`config.mk`:
```
export PLATFORM = ihp-sg13g2
export DESIGN_NAME = microwave_timer_flat
export DESIGN_NICKNAME = d
export VERILOG_FILES = /design/src/rtl/microwave_pkg.sv /design/src/rtl/microwave_timer_if.sv /design/src/rtl/microwave_timer_bcd_down_digit.sv /design/src/rtl/microwave_timer.sv /design/src/flat_wrapper.sv
export SDC_FILE = /design/constraint.sdc
export NUM_CORES = 1
export LEC_CHECK = 0
export BUFFER_PORTS_ARGS = -buffer_cell sg13g2_buf_2
export CORE_MARGIN = 30
export CORE_UTILIZATION = 57
export DETAILED_ROUTE_END_ITERATION = 6
export PLACE_DENSITY = 0.81
export SLEW_MARGIN = 20
export SYNTH_ARGS = -nofsm -noshare
export SYNTH_HDL_FRONTEND = slang
export SYNTH_SLANG_ARGS = --single-unit
```
`constraint.sdc`:
```
create_clock -name clk -period 1.5 [get_ports clk]
set_input_delay 0.3 -clock clk [delete_from_list [all_inputs] [get_ports clk]]
set_output_delay 0.3 -clock clk [all_outputs]
set_load 0.05 [all_outputs]
```
`src/rtl/microwave_pkg.sv`:
```
// microwave_pkg: shared types and constants for the microwave cook timer
package microwave_pkg;
  typedef logic [3:0] bcd_t;
  typedef struct packed {
    bcd_t min_t;
    bcd_t min_o;
    bcd_t sec_t;
    bcd_t sec_o;
  } time_t;
  typedef enum logic [1:0] {IDLE, ARMED, RUN, DONE} timer_state_t;
  localparam bcd_t BCD_MAX = 4'd9;
  localparam bcd_t SEC_TENS_WRAP = 4'd5;
endpackage

```
`src/rtl/microwave_timer_if.sv`:
```
// microwave_timer_if: keypad, controller and display signals of the cook timer
interface microwave_timer_if;
  import microwave_pkg::*;
  logic clearn;
  logic digit_valid;
  bcd_t digit_in;
  logic count_en;
  logic timer_done;
  time_t time_bcd;
  logic time_zero;
  logic running;
  modport master (output clearn, digit_valid, digit_in, count_en,
                  input timer_done, time_bcd, time_zero, running);
  modport slave (input clearn, digit_valid, digit_in, count_en,
                 output timer_done, time_bcd, time_zero, running);
endinterface

```
`src/rtl/microwave_timer_bcd_down_digit.sv`:
```
// bcd_down_digit: one BCD digit decrementer, wrapping to a chosen value with borrow out
module bcd_down_digit
  import microwave_pkg::*;
(
  input  bcd_t d,
  input  bcd_t wrap,
  input  logic dec,
  output bcd_t q,
  output logic borrow
);
  assign borrow = dec && d == 4'd0;
  assign q = !dec ? d : (d == 4'd0 ? wrap : d - 4'd1);
endmodule

```
`src/rtl/microwave_timer.sv`:
```
// microwave_timer: keypad-entered MM:SS BCD countdown raising timer_done at 00:00
module microwave_timer
  import microwave_pkg::*;
#(
  parameter int TICKS_PER_SEC = 10,
  parameter int PRESC_W = 4
) (
  input logic clk,
  input logic rst,
  microwave_timer_if.slave bus
);
  timer_state_t state, state_n;
  time_t tm, tm_n, shifted;
  logic [PRESC_W-1:0] presc, presc_n;
  logic done, done_n, tick;
  logic [15:0] dec_time;
  logic [3:0] bor, dec_in;
  assign tick = state == RUN && bus.count_en && presc == PRESC_W'(TICKS_PER_SEC - 1);
  assign dec_in = {bor[2:0], tick};
  assign shifted = {tm[11:0], bus.digit_in};
  genvar i;
  for (i = 0; i < 4; i++) begin : g_dig
    bcd_down_digit u_dig (
      .d(tm[4*i +: 4]),
      .wrap(i == 1 ? SEC_TENS_WRAP : BCD_MAX),
      .dec(dec_in[i]),
      .q(dec_time[4*i +: 4]),
      .borrow(bor[i])
    );
  end
  // next state: clear beats digit entry beats countdown
  always_comb begin
    state_n = state;
    tm_n = tm;
    presc_n = presc;
    done_n = done;
    if (!bus.clearn) begin
      state_n = IDLE;
      tm_n = '0;
      presc_n = '0;
      done_n = 1'b0;
    end else if (bus.digit_valid && bus.digit_in <= BCD_MAX && state != RUN) begin
      tm_n = shifted;
      done_n = 1'b0;
      state_n = shifted != '0 ? ARMED : IDLE;
    end else if (state == ARMED && bus.count_en) begin
      state_n = RUN;
    end else if (state == RUN && !bus.count_en) begin
      state_n = ARMED;
    end else if (tick) begin
      presc_n = '0;
      tm_n = bor[3] ? tm : dec_time;
      if (dec_time == '0) begin
        state_n = DONE;
        done_n = 1'b1;
      end
    end else if (state == RUN) begin
      presc_n = presc + 1'b1;
    end
  end
  // state, time, prescaler and done registers
  always_ff @(posedge clk) begin
    if (rst) begin
      state <= IDLE;
      tm <= '0;
      presc <= '0;
      done <= 1'b0;
    end else begin
      state <= state_n;
      tm <= tm_n;
      presc <= presc_n;
      done <= done_n;
    end
  end
  assign bus.time_bcd = tm;
  assign bus.time_zero = tm == '0;
  assign bus.timer_done = done;
  assign bus.running = state == RUN;
endmodule

```
`src/flat_wrapper.sv`:
```
// flat-port wrapper written by rule: the top's interface ports become plain ports
module microwave_timer_flat import microwave_pkg::*;
#(
  parameter int TICKS_PER_SEC = 10,
  parameter int PRESC_W = 4
)
  (clk, rst, bus_clearn, bus_digit_valid, bus_digit_in, bus_count_en, bus_timer_done, bus_time_bcd, bus_time_zero, bus_running);
  microwave_timer_if bus_i ();
  input logic clk;
  input logic rst;
  input wire logic [$bits(bus_i.clearn)-1:0] bus_clearn;
  input wire logic [$bits(bus_i.digit_valid)-1:0] bus_digit_valid;
  input wire logic [$bits(bus_i.digit_in)-1:0] bus_digit_in;
  input wire logic [$bits(bus_i.count_en)-1:0] bus_count_en;
  output wire logic [$bits(bus_i.timer_done)-1:0] bus_timer_done;
  output wire logic [$bits(bus_i.time_bcd)-1:0] bus_time_bcd;
  output wire logic [$bits(bus_i.time_zero)-1:0] bus_time_zero;
  output wire logic [$bits(bus_i.running)-1:0] bus_running;
  assign bus_i.clearn = bus_clearn;
  assign bus_i.digit_valid = bus_digit_valid;
  assign bus_i.digit_in = bus_digit_in;
  assign bus_i.count_en = bus_count_en;
  assign bus_timer_done = bus_i.timer_done;
  assign bus_time_bcd = bus_i.time_bcd;
  assign bus_time_zero = bus_i.time_zero;
  assign bus_running = bus_i.running;
  microwave_timer #(.TICKS_PER_SEC(TICKS_PER_SEC), .PRESC_W(PRESC_W)) u_core (.clk(clk), .rst(rst), .bus(bus_i));
endmodule
```
==> run metrics <==
run status=complete, no violations; FMAX=714 MHz; crit share post-route=0.934; Syn Inst Count=190; r2r setup slk=0.1 ns; wire length per cell=22.3 um; RSZ-0062 raised after global routing=no; critical path class=reg2reg; CTS tree=built; ys flop type=dfrbpq_1; # setup viols final=0; routed via count=1583; Slew @ Worst Pin=0.291 ns; reg2reg start=u_core.bus.time_bcd[5]; Seq/Total Area, Yosys=0.405; GP Congestion=0.496; Crit-path slowest cell=dfrbpq_1; switching part of the total power=0.191; tap cells=0; Total GRT Usage=0.0482; vias per inst=5.84; initial antenna violation count=0; # port buffers=27; Max H-tree Level=2; layout cell share with drive strength beyond 1=0.181; Clock Path Buffers=2; placed cells=263; HP Start=u_core.bus.timer_done; total CTS buffers=5; Power Density=368 mW/mm2; TritonRoute pass-1 iters=4; Pleak=94.2 nW; area delta synth->final=23.5%; largest net degree at the start of global routing=9; Worst Hold Class=reg2reg; Worst Skew=0.00724 ns; P_sw=242 uW; Worst Setup SP=u_core.bus.time_bcd[5]; Core ar.=0.00474 mm2; GRT Residual Overflow=0; Post-Place Worst Slack=0.0560 ns; Pins Over Slew Limit=0; post-synth top area share=0.405; post-synth top area cell=dfrbpq_1; YS warnings=1; clock root cell=buf_4; Final Net Count=281; 1st-iter DRT viols=84; die footprint=0.0169 mm2; drt total wl=6.04 mm; pins over their fanout limit=0; cell mode on critical path=o21ai_1; final std cells w/o fill=271; Buf/Inv on CP=2; setup ws final=0.0987 ns; Worst Path Arrival=1.47 ns; ANT nets after route=0; Yosys reg bits=23; Comb power frac=0.127; number of global-route vias before repair=1513; Worst setup SP type=flop; synth top area cells=dfrbpq_1 (40%), nor2_1 (7.3%), o21ai_1 (4.9%); Residual DRC=0; final hold slack=0.297 ns; Fin. Hold Viols=0; CTS sink count=23; Diodes inserted=0; Clock transition at path regs=0.05 ns; die span in x=130 um; max cap viols=0; dpl hpwl=5.01 mm; die height=130 um; Clock Power Share=0.202; Clk Latency, worst-skew pair=0.19 ns; CP endpoint kind=flop; Cell Chain, Critical Path=nor4_2, nand4_1, buf_2, o21ai_1, buf_1, nor4_1, o21ai_1, nor2b_1; Reg power frac=0.671; worst ir drop on vdd=0.00350 V; fin crit period=1.40 ns; Req. time, crit path=1.56 ns; first-pass GRT wire length=9.40 mm; crit-path max FO=5; I/O pin count=28; cts hold-fix bufs=0; CP delay by family, top=simple AND/OR/NAND/NOR gates; Cell Rows=18; cell area after synthesis=0.00278 mm2; CP peak stage delay=0.22 ns; Pwr Total=1.26 mW; syn_area_per_cell=14.6 um2; Initial Util=0.588; Yosys cell types=34; worst rel slew slack=0.884; Internal=1.02 mW
==> power by group through the flow <==
| stage | clock (mW) | sequential, mW | combinational, mW |
|---|---|---|---|
| 6_report | 0.255 | 0.849 | 0.160 |
| 3_5_place_dp | 0 | 0.859 | 0.156 |
| 3_3_place_gp | 0 | 0.859 | 0.154 |
| 2_1_floorplan | 0 | 0.878 | 0.0888 |
| 5_1_grt | 0.289 | 0.848 | 0.175 |
| 4_1_cts | 0.265 | 0.848 | 0.156 |
==> sequential cells by signal, indices dropped and copies added, names as in the netlist <==
name	cells
u_core.state	2
u_core.presc	4
u_core.bus.time_bcd	16
u_core.bus.timer_done	1
==> synthesized netlist by cell type, types with 2 or more instances <==
cell type	n
mux2_1	4
buf_1	4
a21o_1	2
nand2_1	13
nor2b_1	7
nand3b_1	3
inv_1	10
and3_1	2
a221oi_1	5
nor4_2	4
nand4_1	4
nand2b_1	6
and2_1	2
nor4_1	7
nand3_1	8
dfrbpq_1	23
a21oi_1	13
o21ai_1	15
nor2_1	28
or3_1	2
or2_1	3
nor3_1	12
xnor2_1	2
==> through the flow <==
stage | utilization | setup TNS, ns | instance area, um2
floorplan | - | -0.0837 | 2950
global placement | 0.701 | 0 | 3320
detailed placement | 0.701 | 0 | 3320
CTS | 0.718 | 0 | 3400
global route | 0.726 | 0 | 3440
finish | 0.726 | 0 | 3440
==> routing by layer <==
layer | wire [um] | GRT usage
Metal3 | 2740 | 0.0804
Metal5 | 0 | 0
Metal4 | 309 | 0.000529
Metal2 | 2990 | 0.116
==> cells in the final DEF, fill, tap and decap left out, types with 8 or more instances in the layout <==
cell type and n:
a21oi_1 13, buf_1 28, buf_2 31, dfrbpq_1 23, inv_1 11, nand2_1 13
nand3_1 8, nor2_1 27, nor3_1 10, o21ai_1 15, tiehi 23
==> timing repair <==
action | CTS | global route
resized for setup | 0 | 5
setup endpoints to repair | 0 | 11
setup buffers | 0 | 2
==> worst paths after layout <==
path | endpoint | cells after the start
worst max-delay path | u_core.bus.time_bcd[10] | 8
worst min-delay path | u_core.bus.timer_done | 2
worst max register to register | u_core.bus.time_bcd[10] | 8
worst min register to register | u_core.bus.timer_done | 2
==> cell type report <==
cell class / count / area, um2
Multi-Input combinational cell: 149 / 1510
Fill cell: 250 / 1300
Sequential cell: 23 / 1130
Timing Repair Buffer: 60 / 499
Tie cell: 23 / 167
Clock buffer: 5 / 72.6
Inverter: 10 / 54.4
Clock inverter: 1 / 5.44
==> cells by family after synthesis <==
family / share of synthesized area
simple gates: 0.355
compound gates: 0.130
flops: 0.405
buf+inv: 0.0580
mux: 0.0332
xor+xnor: 0.0156
other cells: 0.00261
==> worst min-delay path, cell delays in order, from the launching register on <==
cell and delay, ns:
dfrbpq_1 0.18, nand3_1 0.04, nand2b_1 0.05
Power figures use the tool's default switching activity.
